## src/rtl/grant_pkt_builder_if.sv

```systemverilog
// AXI-Stream master channel carrying serialized GRANT header beats.
interface grant_pkt_builder_if;
    logic [63:0] m_axis_tdata;
    logic        m_axis_tvalid;
    logic        m_axis_tready;
    logic        m_axis_tlast;
    logic [7:0]  m_axis_tkeep;

    modport master (
        output m_axis_tdata,
        output m_axis_tvalid,
        output m_axis_tlast,
        output m_axis_tkeep,
        input  m_axis_tready
    );

    modport slave (
        input  m_axis_tdata,
        input  m_axis_tvalid,
        input  m_axis_tlast,
        input  m_axis_tkeep,
        output m_axis_tready
    );
endinterface

```

## src/rtl/grant_pkt_builder.sv

```systemverilog
// Pops grant entries from a FWFT FIFO and emits a 3-beat GRANT header.
// Define GRANT_DEDUP_EN to drop entries repeating the last sent grant.
module grant_pkt_builder (
    input  logic                 ap_clk,
    input  logic                 ap_rst_n,
    input  logic                 grant_pkt_empty_i,
    output logic                 grant_pkt_read_en_o,
    input  logic [94:0]          grant_pkt_data_i,
    grant_pkt_builder_if.master  m_axis,
    output logic [31:0]          grant_sent_count_o
);

    typedef struct packed {
        logic [13:0] peer_id;
        logic [13:0] local_id;
        logic [31:0] grant_offset;
        logic [31:0] message_length;
        logic [2:0]  prio;
    } entry_t;

    localparam logic [1:0] IDLE  = 2'd0;
    localparam logic [1:0] BEAT0 = 2'd1;
    localparam logic [1:0] BEAT1 = 2'd2;
    localparam logic [1:0] BEAT2 = 2'd3;

    logic [1:0]  state_q;
    logic [1:0]  state_d;
    entry_t      entry_q;
    entry_t      in_entry;
    logic [31:0] cnt_q;
    logic        run_q;
    logic        hs;
    logic        last_hs;
    logic        pop;
    logic        drop;
    logic        accept;

    assign in_entry = entry_t'(grant_pkt_data_i);
    assign hs       = (state_q != IDLE) & m_axis.m_axis_tready;
    assign last_hs  = (state_q == BEAT2) & hs;

    // run_q holds off popping for the first cycle after reset release
    assign pop = run_q & ~grant_pkt_empty_i
               & ((state_q == IDLE) | last_hs);

`ifdef GRANT_DEDUP_EN
    logic [59:0] last_key_q;
    logic        last_vld_q;
    logic [59:0] cmp_key;
    logic        cmp_vld;
    logic [59:0] in_key;

    assign in_key = {in_entry.peer_id, in_entry.local_id,
                     in_entry.grant_offset};

    // a pop on the closing beat must see the packet finishing now
    assign cmp_key = last_hs
                   ? {entry_q.peer_id, entry_q.local_id,
                      entry_q.grant_offset}
                   : last_key_q;
    assign cmp_vld = last_hs | last_vld_q;
    assign drop    = pop & cmp_vld & (in_key == cmp_key);

    always_ff @(posedge ap_clk or negedge ap_rst_n) begin
        if (!ap_rst_n) begin
            last_key_q <= '0;
            last_vld_q <= 1'b0;
        end else if (last_hs) begin
            last_key_q <= {entry_q.peer_id, entry_q.local_id,
                           entry_q.grant_offset};
            last_vld_q <= 1'b1;
        end
    end
`else
    assign drop = 1'b0;
`endif

    assign accept = pop & ~drop;

    always_comb begin
        state_d = state_q;
        unique case (state_q)
            IDLE:  if (accept) state_d = BEAT0;
            BEAT0: if (hs)     state_d = BEAT1;
            BEAT1: if (hs)     state_d = BEAT2;
            BEAT2: if (hs)     state_d = accept ? BEAT0 : IDLE;
            default:           state_d = IDLE;
        endcase
    end

    always_ff @(posedge ap_clk or negedge ap_rst_n) begin
        if (!ap_rst_n) begin
            state_q <= IDLE;
            entry_q <= '0;
            cnt_q   <= '0;
            run_q   <= 1'b0;
        end else begin
            run_q   <= 1'b1;
            state_q <= state_d;
            if (accept)  entry_q <= in_entry;
            if (last_hs) cnt_q   <= cnt_q + 32'd1;
        end
    end

    always_comb begin
        m_axis.m_axis_tdata = '0;
        m_axis.m_axis_tkeep = '0;
        m_axis.m_axis_tlast = 1'b0;
        unique case (state_q)
            BEAT0: begin
                m_axis.m_axis_tdata = {2'b0, entry_q.peer_id,
                                       2'b0, entry_q.local_id,
                                       8'h11, 24'h0};
                m_axis.m_axis_tkeep = 8'hFF;
            end
            BEAT1: begin
                m_axis.m_axis_tdata = {entry_q.grant_offset,
                                       entry_q.message_length};
                m_axis.m_axis_tkeep = 8'hFF;
            end
            BEAT2: begin
                m_axis.m_axis_tdata = {5'b0, entry_q.prio, 56'h0};
                m_axis.m_axis_tkeep = 8'h80;
                m_axis.m_axis_tlast = 1'b1;
            end
            default: ;
        endcase
    end

    assign m_axis.m_axis_tvalid = (state_q != IDLE);
    assign grant_pkt_read_en_o  = pop;
    assign grant_sent_count_o   = cnt_q;

endmodule

```

## src/flat_wrapper.sv

```systemverilog
// flat-port wrapper written by rule: the top's interface ports become plain ports
module grant_pkt_builder_flat 
  (ap_clk, ap_rst_n, grant_pkt_empty_i, grant_pkt_read_en_o, grant_pkt_data_i, grant_sent_count_o, m_axis_m_axis_tdata, m_axis_m_axis_tvalid, m_axis_m_axis_tlast, m_axis_m_axis_tkeep, m_axis_m_axis_tready);
  grant_pkt_builder_if m_axis_i ();
  input  logic ap_clk;
  input  logic ap_rst_n;
  input  logic grant_pkt_empty_i;
  output logic grant_pkt_read_en_o;
  input  logic [94:0] grant_pkt_data_i;
  output logic [31:0] grant_sent_count_o;
  output wire logic [$bits(m_axis_i.m_axis_tdata)-1:0] m_axis_m_axis_tdata;
  output wire logic [$bits(m_axis_i.m_axis_tvalid)-1:0] m_axis_m_axis_tvalid;
  output wire logic [$bits(m_axis_i.m_axis_tlast)-1:0] m_axis_m_axis_tlast;
  output wire logic [$bits(m_axis_i.m_axis_tkeep)-1:0] m_axis_m_axis_tkeep;
  input wire logic [$bits(m_axis_i.m_axis_tready)-1:0] m_axis_m_axis_tready;
  assign m_axis_m_axis_tdata = m_axis_i.m_axis_tdata;
  assign m_axis_m_axis_tvalid = m_axis_i.m_axis_tvalid;
  assign m_axis_m_axis_tlast = m_axis_i.m_axis_tlast;
  assign m_axis_m_axis_tkeep = m_axis_i.m_axis_tkeep;
  assign m_axis_i.m_axis_tready = m_axis_m_axis_tready;
  grant_pkt_builder u_core (.ap_clk(ap_clk), .ap_rst_n(ap_rst_n), .grant_pkt_empty_i(grant_pkt_empty_i), .grant_pkt_read_en_o(grant_pkt_read_en_o), .grant_pkt_data_i(grant_pkt_data_i), .m_axis(m_axis_i), .grant_sent_count_o(grant_sent_count_o));
endmodule
```

## config.mk

```make
export PLATFORM = asap7
export DESIGN_NAME = grant_pkt_builder_flat
export DESIGN_NICKNAME = d
export VERILOG_FILES = /design/src/rtl/grant_pkt_builder_if.sv /design/src/rtl/grant_pkt_builder.sv /design/src/flat_wrapper.sv
export SDC_FILE = /design/constraint.sdc
export NUM_CORES = 1
export LEC_CHECK = 0
export ABC_AREA = 1
export BUFFER_PORTS_ARGS = -buffer_cell BUFx3_ASAP7_75t_R
export CELL_PAD_IN_SITES_DETAIL_PLACEMENT = 1
export CELL_PAD_IN_SITES_GLOBAL_PLACEMENT = 1
export CORE_MARGIN = 1.2
export CORE_UTILIZATION = 43
export CORNER = TC
export CTS_CLUSTER_SIZE = 8
export DETAILED_ROUTE_END_ITERATION = 16
export PLACE_DENSITY_LB_ADDON = 0.1
export SLEW_MARGIN = 10
export SYNTH_ARGS = -nofsm -noshare
export SYNTH_HDL_FRONTEND = slang
export SYNTH_SLANG_ARGS = --single-unit
```

## constraint.sdc

```tcl
# times in ps, capacitances in fF
create_clock -name ap_clk -period 319 [get_ports ap_clk]
set_input_delay 63.8 -clock ap_clk [delete_from_list [all_inputs] [get_ports ap_clk]]
set_output_delay 63.8 -clock ap_clk [all_outputs]
set_load 1 [all_outputs]
```

# Word level (Yosys, flattened, before mapping)
# Cells that the tools add are included.
# totals
ff_bits	130
in_bits	99
out_inout_bits	107
# op_classes
addsub	1
eq_ne	7
n_mux	9
n_bitwise	6
n_reduce_logical	4
# op_table
cell	count
one-hot mux 64 bit (3 select lines)	1
adder 32 x 1 -> 32 bit (second input constant)	1
one-hot mux 8 bit (2 select lines)	1
two-way mux 2 bit	4
!= test 2 x 1 -> 1 bit (second input constant)	4
one-hot mux 2 bit (4 select lines)	1
bitwise AND 1 bit	4
== test 2 bit (second input constant)	2
AND reduction 4 bit	1
== test 2 x 1 -> 1 bit (second input constant)	1
logical NOT 2 bit	1
two-way mux 1 bit	2
nonzero test 2 bit	1
OR reduction 2 bit	1
NOT 1 bit	1
OR 1 bit	1

# Logic depth before layout (Yosys ltp)
# Gate-level depths: netlist (run 1).
# logic_depth
depth_word	8
depth_mapped	9

# Worst setup path before layout (run 1)
# OpenSTA, ideal clock, no wires.
# synth_timing
path_kind	reg2out
start	reg u_core.state_q[1]
end	out m_axis_m_axis_tdata[48]
arrival_ps	244.2
required_time_ps	255.2
slack_ps	11.0
path_stages_with_launch	6
path_buffers	1
cell_sequence	DFFASRHQNx1 -> INVx1 -> NOR2x1 -> INVx1 -> BUFx2 -> OAI22x1
# synth_via
elab_chain_len	2
word_cells_on_any_way	4
classes_between	eq/ne: 3; mux: 1
# synth_rtl
item	line_no	rtl
start, declared	grant_pkt_builder.sv:26	logic [1:0] state_q;
start signal, assigned	grant_pkt_builder.sv:99	state_q <= state_d;
== test 2 bit / == test 2 x 1 -> 1 bit (equally long branches)	grant_pkt_builder.sv:109	unique case (state_q)
one-hot mux 64 bit (3 select lines) (*)	grant_pkt_builder.sv:109	
end, declared	flat_wrapper.sv:11	output wire logic [$bits(m_axis_i.m_axis_tdata)-1:0] m_axis_m_axis_tdata;
# Mark *: on every way between the ends. The rest lies on a longest branch, timed or not.

# Worst setup path in the final report (run 1)
# layout_timing
start	reg u_core.state_q[0]
end	out m_axis_m_axis_tdata[4]
# The elaborated chain is that of the path after synthesis.

==> metrics, run 1 <==
status finished, violations left; failing checks negative setup slack; worst-path cell chain INVx2, NOR2x2, INVx4, BUFx3, BUFx12f, NOR2x1, BUFx3; Compound-Gate Fraction of Synth Area 15.20%; max-slew violations 0; unrepaired setup endpoints after global routing yes; Worst-Skew Late Latency 86 ps; r2r endpoint u_core.entry_q[14]$_DFFE_PN0P_; Worst-Margin Slew 154.3 ps; Final GP Congestion 0.5433; CP delay by family, top buffers and inverters; I/O Pins 206; Flop pwr share between 30% and 40%; FF/Latch Area 49.28 um^2; design internal power 1.725 mW; share of post-route cells with drive strength above 1 a little under half; Net Switching 0.9268 mW; M3 track demand over resource approximately a fifth; Die Wd 17.66 um; final WL 2675 um; R2R depth 10; Final Cycle Share 111.5%; number of port buffers ~210; Cells after Synth roughly 650; critical path required time between 200 and 300 ps; vias per cell between 6 and 7; VDD IR max 0.008152 V; Die Height 17.66 um; Antenna Nets Post-Route 0; Antenna Diode Count 0; simple-gate share of the synthesized area 24.52%; DIE AREA ~310 um^2; hpwl dp ~1800 um; CP most frequent cell BUFx3; Leak Pwr around 120 nW; CP bufs+invs 5; synth unique cells 28; CTS root buffer BUFx4; worst setup margin -36.60 ps; effective utilization at floorplan 44.43%; Nets 1218; Global Route Usage Sum under 10%; power share of the clock group around 19%; CTS tree done; worst reg-to-reg setup slack 10 ps; area grow syn2layout 43.91%; CP Launch Type register; vias in the first global route between 7k and 8k; reg2reg start u_core.state_q[0]$_DFFE_PN0P_; sequential area share after synthesis 49.22%; Sw Ratio between 30% and 40%; GRT busiest layer M2; largest stage delay on the critical path 70 ps; Post-route DRC 0; total grt overflow 0; final instance area around 140 um^2; H-tree depth 4; post-synthesis instance area 100.1 um^2; crit-path max FO 13; CTS Buf Count 17; XOR/XNOR share of the synthesized area 4.165%; multi-input logic area between 40 and 50 um^2; pwr dens 18410 mW/mm^2; Max Fclk 2.812 GHz; Hold WC Path Type primary input to asynchronous set/reset pin; Slew HR between 50% and 60%; CORE AREA around 230 um^2; largest family of logic cells by synthesized area simple AND/OR/NAND/NOR gates; # fillers 1724; Fin. Hold Viols 0; Clock transition at path regs 18 ps; clk_skew 6.770 ps; total number of yosys warnings 1; post-synthesis adder-cell area fraction 0%; vias 7723; first-pass GRT wire length between 3000 and 4000 um; share of power burned in combinational logic 48.0%; wire per inst around 2.2 um; Post-Place Worst Slack 10.95 ps; Setup-failing EPs final 72; pin count of the biggest net entering global routing 62; Iter 0 DRT Violations 97; maximum root-to-sink buffer count 2; num rows 55; Post-DP Area about 130 um^2; drt pass-1 iters 3; Max-Cap Viols 0; Post-Syn Area per Cell 0.1536 um^2; M4 Resource Use GR under 10%; Critical-path top delay cell DFFASRHQNx1; Worst setup EP type output pin; Sink Count 130; Final min period 355.6 ps; M2 Use GR 22.15%; arrival time at the worst endpoint roughly 300 ps; Finished Core Util 63.94%; Crit Path Category register to output pin; FF+latch count, synth 130
## area by class of cell
type                            instances  area share (%)
Tie cell                              131           3.977
Clock inverter                         13          0.9917
Multi-Input combinational cell        426           31.33
Inverter                               57           1.882
Sequential cell                       130           34.20
Tap cell                              110           2.226
Clock buffer                           19           2.621
Timing Repair Buffer                  356           22.77
## flip-flops by register name, summed over array words and instances (netlist names)
name                       flops
u_core.grant_sent_count_o     32
u_core.run_q                   1
u_core.entry_q                95
u_core.state_q                 2
## layout by cell type, fill, tap and decap left out, types with 2 or more instances in the layout
master and count:
XOR2x2 26, NOR3x1 7, BUFx2 97, AND2x4 2, INVx4 5, AO22x2 2
OAI22x1 25, OA21x2 88, INVx6 3, INVx3 5, INVx1 50, BUFx12f 8
NAND3x1 12, BUFx4 2, DFFASRHQNx1 130, BUFx10 18, TIEHIx1 131, NAND2x2 15
OAI21x1 2, BUFx6f 13, NOR2x1 87, BUFx16f 2, AND2x2 5, INVx5 3
AND3x1 14, BUFx3 233, NAND2x1 112, INVx2 3, AOI21x1 5, NOR2x2 7
AO21x1 14
## worst max path at each step
stage                                   from  depth (start not counted)                             end
2_1_floorplan  u_core.state_q[1]$_DFFE_PN0P_                          5         m_axis_m_axis_tdata[48]
3_3_place_gp   u_core.state_q[1]$_DFFE_PN0P_                          7  u_core.entry_q[69]$_DFFE_PN0P_
3_5_place_dp   u_core.state_q[1]$_DFFE_PN0P_                          7  u_core.entry_q[68]$_DFFE_PN0P_
4_1_cts        u_core.state_q[0]$_DFFE_PN0P_                          7         m_axis_m_axis_tdata[53]
5_1_grt        u_core.state_q[1]$_DFFE_PN0P_                          7         m_axis_m_axis_tdata[44]
6_report       u_core.state_q[0]$_DFFE_PN0P_                          7          m_axis_m_axis_tdata[4]
## power by group through the flow
stage | logic [mW] | registers [mW] | clock network [mW]
finish | 1.27 | 0.889 | 0.490
global route | 1.33 | 0.900 | 0.512
CTS | 1.21 | 0.880 | 0.495
detailed placement | 1.06 | 0.893 | 0
global placement | 1.05 | 0.893 | 0
floorplan | 0.730 | 0.876 | 0
## cell families after synthesis
logic type,after synthesis
compound gates,138
simple gates,262
xor+xnor,26
flops,130
buf+inv,95
other cells,1
## Yosys cell counts, drive strengths merged
cell type | number | share of area [%]
AND2 | 7 | 0.67
AND3 | 14 | 1.2
AND4 | 1 | 0.10
AO21 | 14 | 1.2
AO22 | 2 | 0.26
AO221 | 1 | 0.15
AOI21 | 5 | 0.58
BUF | 38 | 4.3
DFFASRHQN | 130 | 49
INV | 57 | 2.6
NAND2 | 127 | 11
NAND3 | 12 | 1.9
NOR2 | 94 | 8.3
NOR3 | 7 | 1.1
OA21 | 88 | 9.0
OA22 | 1 | 0.15
OAI21 | 2 | 0.23
OAI22 | 25 | 3.6
TIEHI | 1 | 0.044
XOR2 | 26 | 4.2
## layer usage
| metal | wire length, um | vias up |
|---|---|---|
| M1 | - | 2877 |
| M2 | 974 | 4260 |
| M3 | 1331 | 459 |
| M4 | 250 | 127 |
| M5 | 118 | 0 |
| M6 | 0 | 0 |
| M7 | 0 | - |
## per-stage QoR
stage | setup TNS [ps] | hold slack [ps] | total power [mW] | cells
2_1_floorplan | 0 | 42.64 | 1.606 | 782
3_3_place_gp | 0 | 64.85 | 1.946 | 1078
3_5_place_dp | 0 | 65.46 | 1.957 | 1078
4_1_cts | -2126 | 0.01106 | 2.587 | 1203
5_1_grt | -3136 | 3.745 | 2.745 | 1242
6_report | -2272 | 8.606 | 2.652 | 1242
## repair_timing
action                                  CTS  global route
pin swaps                                12             9
endpoints found under the setup margin   72           135
gates resized for setup                  33            28
cloned                                    4             3
endpoints found under the hold margin    72            29
setup buffers                            21             7
hold buffers                             68            29
Note: power is estimated with default switching activity, not from simulation.
==> inputs of run 2 (changes only) <==
- GPL_TIMING_DRIVEN: default -> 0
- REMOVE_ABC_BUFFERS: default -> 1
- SKIP_LAST_GASP: default -> 1
==> metrics, run 2 (synthesis results as in run 1) <==
CP bufs+invs 6 (+1); Iter 0 DRT Violations 88 (-9.3%); status finished, violations left; total grt overflow 0 (unchanged); Final Cycle Share 115.1% (+3.6 points); drt pass-1 iters 4 (+1); Crit Path Category register to output pin; Post-route DRC 0 (unchanged); worst-path cell chain BUFx6f, INVx4, NOR2x2, INVx3, BUFx24, BUFx16f, OAI22x1, BUFx3; Largest register FFs 95 (unchanged); most frequent cells in the layout BUFx3 (223), TIEHIx1 (131), DFFASRHQNx1 (130); Die Wd 17.66 um (unchanged); Setup TNS -3492 ps (-1220 ps); wire per inst 2.277 um (+5.7%); Final GP Congestion 0.5331 (-1.9%); I/O Pins 206 (unchanged); Antenna Diode Count 0 (unchanged); number of port buffers 205 (unchanged); # fillers 1660 (-3.7%); largest stage delay on the critical path 60 ps (-9 ps); Clock transition at path regs 16 ps (-2 ps); clk_skew 5.312 ps (-1.458 ps); CP delay by family, top buffers and inverters; CORE AREA 225.3 um^2 (unchanged); Hold WC Path Type primary input to register; Antenna Nets Post-Route 0 (unchanged); first-pass GRT wire length 4246 um (+9.4%); M3 WL 1442 um (+8.3%); CTS root buffer BUFx4; M4 wire length 311 um (+24%); VDD IR max 0.007358 V (-9.7%); area grow syn2layout 50.40%; WL M2 953 um (-2.2%); most common cell after layout, fill and taps aside BUFx3; Fin. Hold Viols 0 (unchanged); Final min period 367.0 ps (+11.41 ps); Worst-Skew Late Latency 84 ps (-2 ps); failing checks negative setup slack; H-tree depth 4 (unchanged); CP Launch Type register; CTS tree done; crit-path max FO 7 (-6); CTS Buf Count 17 (unchanged); Setup-failing EPs final 113 (+57%); largest register by flop count u_core.entry_q; pwr dens 18470 mW/mm^2 (+0.33%); Worst setup EP type output pin; Die Height 17.66 um (unchanged); vias in the first global route 7721 (+4.1%); Leak Pwr 136.4 nW (+13%); worst setup margin -48.02 ps (-11.41 ps); Nets 1224 (+0.49%); unrepaired setup endpoints after global routing yes; arrival time at the worst endpoint 303 ps (+11 ps); Worst-Margin Slew 96.13 ps (-58.16 ps); DIE AREA 311.8 um^2 (unchanged); critical path required time 255 ps (about the same); vias 7847 (+1.6%); final WL 2842 um (+6.2%); FF/Latch Area 49.28 um^2 (unchanged); Max Fclk 2.725 GHz (-3.1%); Critical-path top delay cell DFFASRHQNx1; multi-input logic area 46.69 um^2 (+3.4%); Slew HR 69.96% (+18 points); share of post-route cells with drive strength above 1 50.00% (+2.2 points); Max-Cap Viols 0 (unchanged); max-slew violations 0 (unchanged); pin count of the biggest net entering global routing 44 (-29%); hpwl dp 1711 um (-6.7%); num rows 55 (unchanged); Sink Count 130 (unchanged); effective utilization at floorplan 44.43% (unchanged); maximum root-to-sink buffer count 2 (unchanged); total power 2.781 mW (+4.9%); Global Route Usage Sum 11.02% (+1.0 points); vias per cell 6.288 (+1.1%)
-- run 2: cell types whose count changed in the layout (fill, tap and decap cells not counted), sizes merged --
cell,delta
AND2,+1
BUF,+5
-- run 2: worst paths after layout --
| kind | start | endpoint | slack (ps) | cells past startpoint |
|---|---|---|---|---|
| setup / recovery | u_core.state_q[0]$_DFFE_PN0P_ | m_axis_m_axis_tdata[42] | -48 | 8 |
| hold / removal | m_axis_m_axis_tready | u_core.state_q[1]$_DFFE_PN0P_ | 7 | 2 |
| setup reg to reg | u_core.state_q[0]$_DFFE_PN0P_ | u_core.entry_q[33]$_DFFE_PN0P_ | -30 | 12 |
| hold reg to reg | u_core.grant_sent_count_o[1]$_DFFE_PN0P_ | u_core.grant_sent_count_o[1]$_DFFE_PN0P_ | 64 | 1 |
| max in group asynchronous | ap_rst_n | u_core.entry_q[86]$_DFFE_PN0P_ | 186 | 5 |
| min in group asynchronous | ap_rst_n | u_core.grant_sent_count_o[18]$_DFFE_PN0P_ | 16 | 3 |
-- run 2: routing by layer --
metal  GRT usage (%)  vias up
M5             3.407        2
M3             22.99      502
M6                 0        2
M7                 0        -
M1                 -     2890
M4             4.749      137
M2             22.75     4314
-- run 2: repair_timing --
item | CTS | global route
setup endpoints to repair | 167 | 157
hold buffers | 93 | 4
gates cloned | 15 | 5
resized for setup | 56 | 35
setup buffers | 28 | 4
pin swaps | 10 | 7
hold endpoints to repair | 114 | 6
-- run 2: final cells by class --
cell class	instances	share of cell area (%)
flip-flops and latches	130	32.73
multi-input cells	427	31.00
repair buffers	361	25.14
tie cells	131	3.805
clock buffers	19	2.421
well taps	110	2.130
inverters	57	1.811
clock inverters	13	0.9682
-- run 2: per-stage QoR --
| step | instances | utilization (%) | hold slack, ps | worst slack [ps] | instance area (um^2) |
|---|---|---|---|---|---|
| finish | 1248 | 66.83 | 6.989 | -48.02 | 150.6 |
| floorplan | 744 | - | 42.64 | -233.6 | 101.5 |
| CTS | 1236 | 65.31 | 0.2913 | -41.39 | 147.2 |
| detailed placement | 1068 | 56.00 | 63.68 | -156.0 | 126.2 |
| global route | 1248 | 66.83 | 1.329 | -61.86 | 150.6 |
| global placement | 1059 | 54.44 | 63.04 | -334.0 | 122.7 |
-- run 2: power breakdown --
| part | internal (mW) | switching [mW] |
|---|---|---|
| registers | 0.723 | 0.178 |
| clock network | 0.257 | 0.226 |
| logic | 0.822 | 0.576 |
==> inputs of run 3 (changes only) <==
- CORE_UTILIZATION: 43 -> 44
- CTS_BUF_LIST: default -> BUFx2_ASAP7_75t_R BUFx4_ASAP7_75t_R BUFx8_ASAP7_75t_R
==> metrics, run 3 (synthesis results as in run 1) <==
final WL 2752 um (-3.2%); DIE AREA 305.7 um^2 (-2.0%); Leak Pwr 135.0 nW (-1.1%); Post-route DRC 0 (unchanged); most frequent cells in the layout BUFx3 (218), TIEHIx1 (131), DFFASRHQNx1 (130); Sink Count 130 (unchanged); M4 wire length 293 um (-5.8%); final hold slack 5.524 ps (-1.464 ps); M3 WL 1370 um (-5.0%); total grt overflow 0 (unchanged); num rows 55 (unchanged); max-slew violations 0 (unchanged); CTS tree done; unrepaired setup endpoints after global routing yes; Die Wd 17.48 um (-0.99%); Antenna Nets Post-Route 0 (unchanged); hpwl dp 1796 um (+5.0%); Antenna Diode Count 0 (unchanged); crit-path max FO 7 (unchanged); Worst setup EP type output pin; CTS Buf Count 17 (unchanged); WL M2 954 um (+0.10%); Worst-Margin Slew 107.4 ps (+11.24 ps); share of post-route cells with drive strength above 1 49.05% (-0.95 points); drt pass-1 iters 4 (unchanged); Slew HR 66.45% (-3.5 points); Clock transition at path regs 17 ps (about the same); pwr dens 18860 mW/mm^2 (+2.1%); CP bufs+invs 5 (-1); Iter 0 DRT Violations 105 (+19%); first-pass GRT wire length 4200 um (-1.1%); CP delay by family, top buffers and inverters; largest register by flop count u_core.entry_q; most common cell after layout, fill and taps aside BUFx3; Global Route Usage Sum 11.03% (+0.017 points); I/O Pins 206 (unchanged); Hold WC Path Type primary input to register; vias in the first global route 7637 (-1.1%); Die Height 17.48 um (-0.99%); vias per cell 6.407 (+1.9%); CORE AREA 222.9 um^2 (-1.1%); Critical-path top delay cell DFFASRHQNx1; Fin. Hold Viols 0 (unchanged); clk_skew 4.876 ps (-0.4358 ps); Final min period 364.7 ps (-2.328 ps); failing checks negative setup slack; maximum root-to-sink buffer count 2 (unchanged); critical path required time 255 ps (about the same); H-tree depth 4 (unchanged); Setup-failing EPs final 135 (+19%); worst setup margin -45.69 ps (+2.328 ps); status finished, violations left; effective utilization at floorplan 44.91% (+0.48 points); arrival time at the worst endpoint 301 ps (-2 ps); Setup TNS -3995 ps (-503.0 ps); # fillers 1623 (-2.2%); Final Cycle Share 114.3% (-0.73 points); Max-Cap Viols 0 (unchanged); worst-path cell chain BUFx6f, NOR2x1, INVx3, BUFx24, BUFx12f, OAI22x1, BUFx3; CTS root buffer BUFx4; Final GP Congestion 0.5445 (+2.1%); worst reg-to-reg setup slack -29 ps (about the same); VDD IR max 0.006439 V (-12%); Nets 1135 (-7.3%); Worst-Skew Late Latency 77 ps (-6 ps); CP Launch Type register; Crit Path Category register to output pin; largest stage delay on the critical path 60 ps (about the same); Largest register FFs 95 (unchanged); area grow syn2layout 46.06%; pin count of the biggest net entering global routing 52 (+18%); Max Fclk 2.742 GHz (+0.64%); wire per inst 2.377 um (+4.4%); number of port buffers 205 (unchanged); vias 7419 (-5.5%)
==> run 3: path summary, 6_finish.rpt <==
path                       depth (start not counted)                                startpoint                                        end
max                                                7             u_core.state_q[1]$_DFFE_PN0P_                    m_axis_m_axis_tdata[34]
min reg2reg                                        1  u_core.grant_sent_count_o[1]$_DFFE_PN0P_   u_core.grant_sent_count_o[1]$_DFFE_PN0P_
max in group asynchronous                          3                                  ap_rst_n             u_core.entry_q[79]$_DFFE_PN0P_
max reg2reg                                       12             u_core.state_q[0]$_DFFE_PN0P_             u_core.entry_q[25]$_DFFE_PN0P_
min in group asynchronous                          2                                  ap_rst_n  u_core.grant_sent_count_o[18]$_DFFE_PN0P_
min                                                2                      grant_pkt_data_i[91]             u_core.entry_q[91]$_DFFE_PN0P_
==> run 3: final cells by class <==
type                    instances  area (um^2)  area share [%]
clock inverters                 9       0.6853          0.4686
flip-flops and latches        130        49.28           33.70
multi-input cells             426        48.61           33.24
tie cells                     131        5.730           3.918
repair buffers                273        32.46           22.19
well taps                     110        3.208           2.193
inverters                      57        2.697           1.844
clock buffers                  22        3.572           2.443
==> run 3: layer usage <==
| metal | vias to the layer above | GRT usage, % | share of wire [%] |
|---|---|---|---|
| M1 | 2710 | - | - |
| M2 | 4130 | 22.00 | 35 |
| M3 | 441 | 23.07 | 50 |
| M4 | 138 | 5.405 | 11 |
| M5 | 0 | 3.513 | 4.8 |
| M6 | 0 | 0 | 0 |
| M7 | - | 0 | 0 |
==> run 3: where the power goes <==
part	internal [mW]	total (mW)	leakage, nW	switching (mW)
Sequential	0.723	0.925	24.2	0.202
Combinational	0.839	1.42	105	0.580
Clock	0.222	0.413	5.53	0.191
==> run 3: what timing repair did <==
action,CTS,global route
pin swaps,24,3
setup buffers,34,6
gates cloned,21,2
endpoints found under the hold margin,0,10
hold buffers,0,1
endpoints found under the setup margin,167,147
gates resized for setup,129,20
==> run 3: stage by stage <==
step                total power, mW  instances  instance area (um^2)  worst slack, ps  util [%]
global placement              1.921       1059                 122.7           -330.0     55.02
global route                  2.849       1158                 146.2           -58.19     65.60
finish                        2.757       1158                 146.2           -45.69     65.60
floorplan                     1.572        744                 101.5           -233.6         -
detailed placement            1.976       1067                 125.9           -135.8     56.46
CTS                           2.735       1152                 145.0           -41.93     65.02
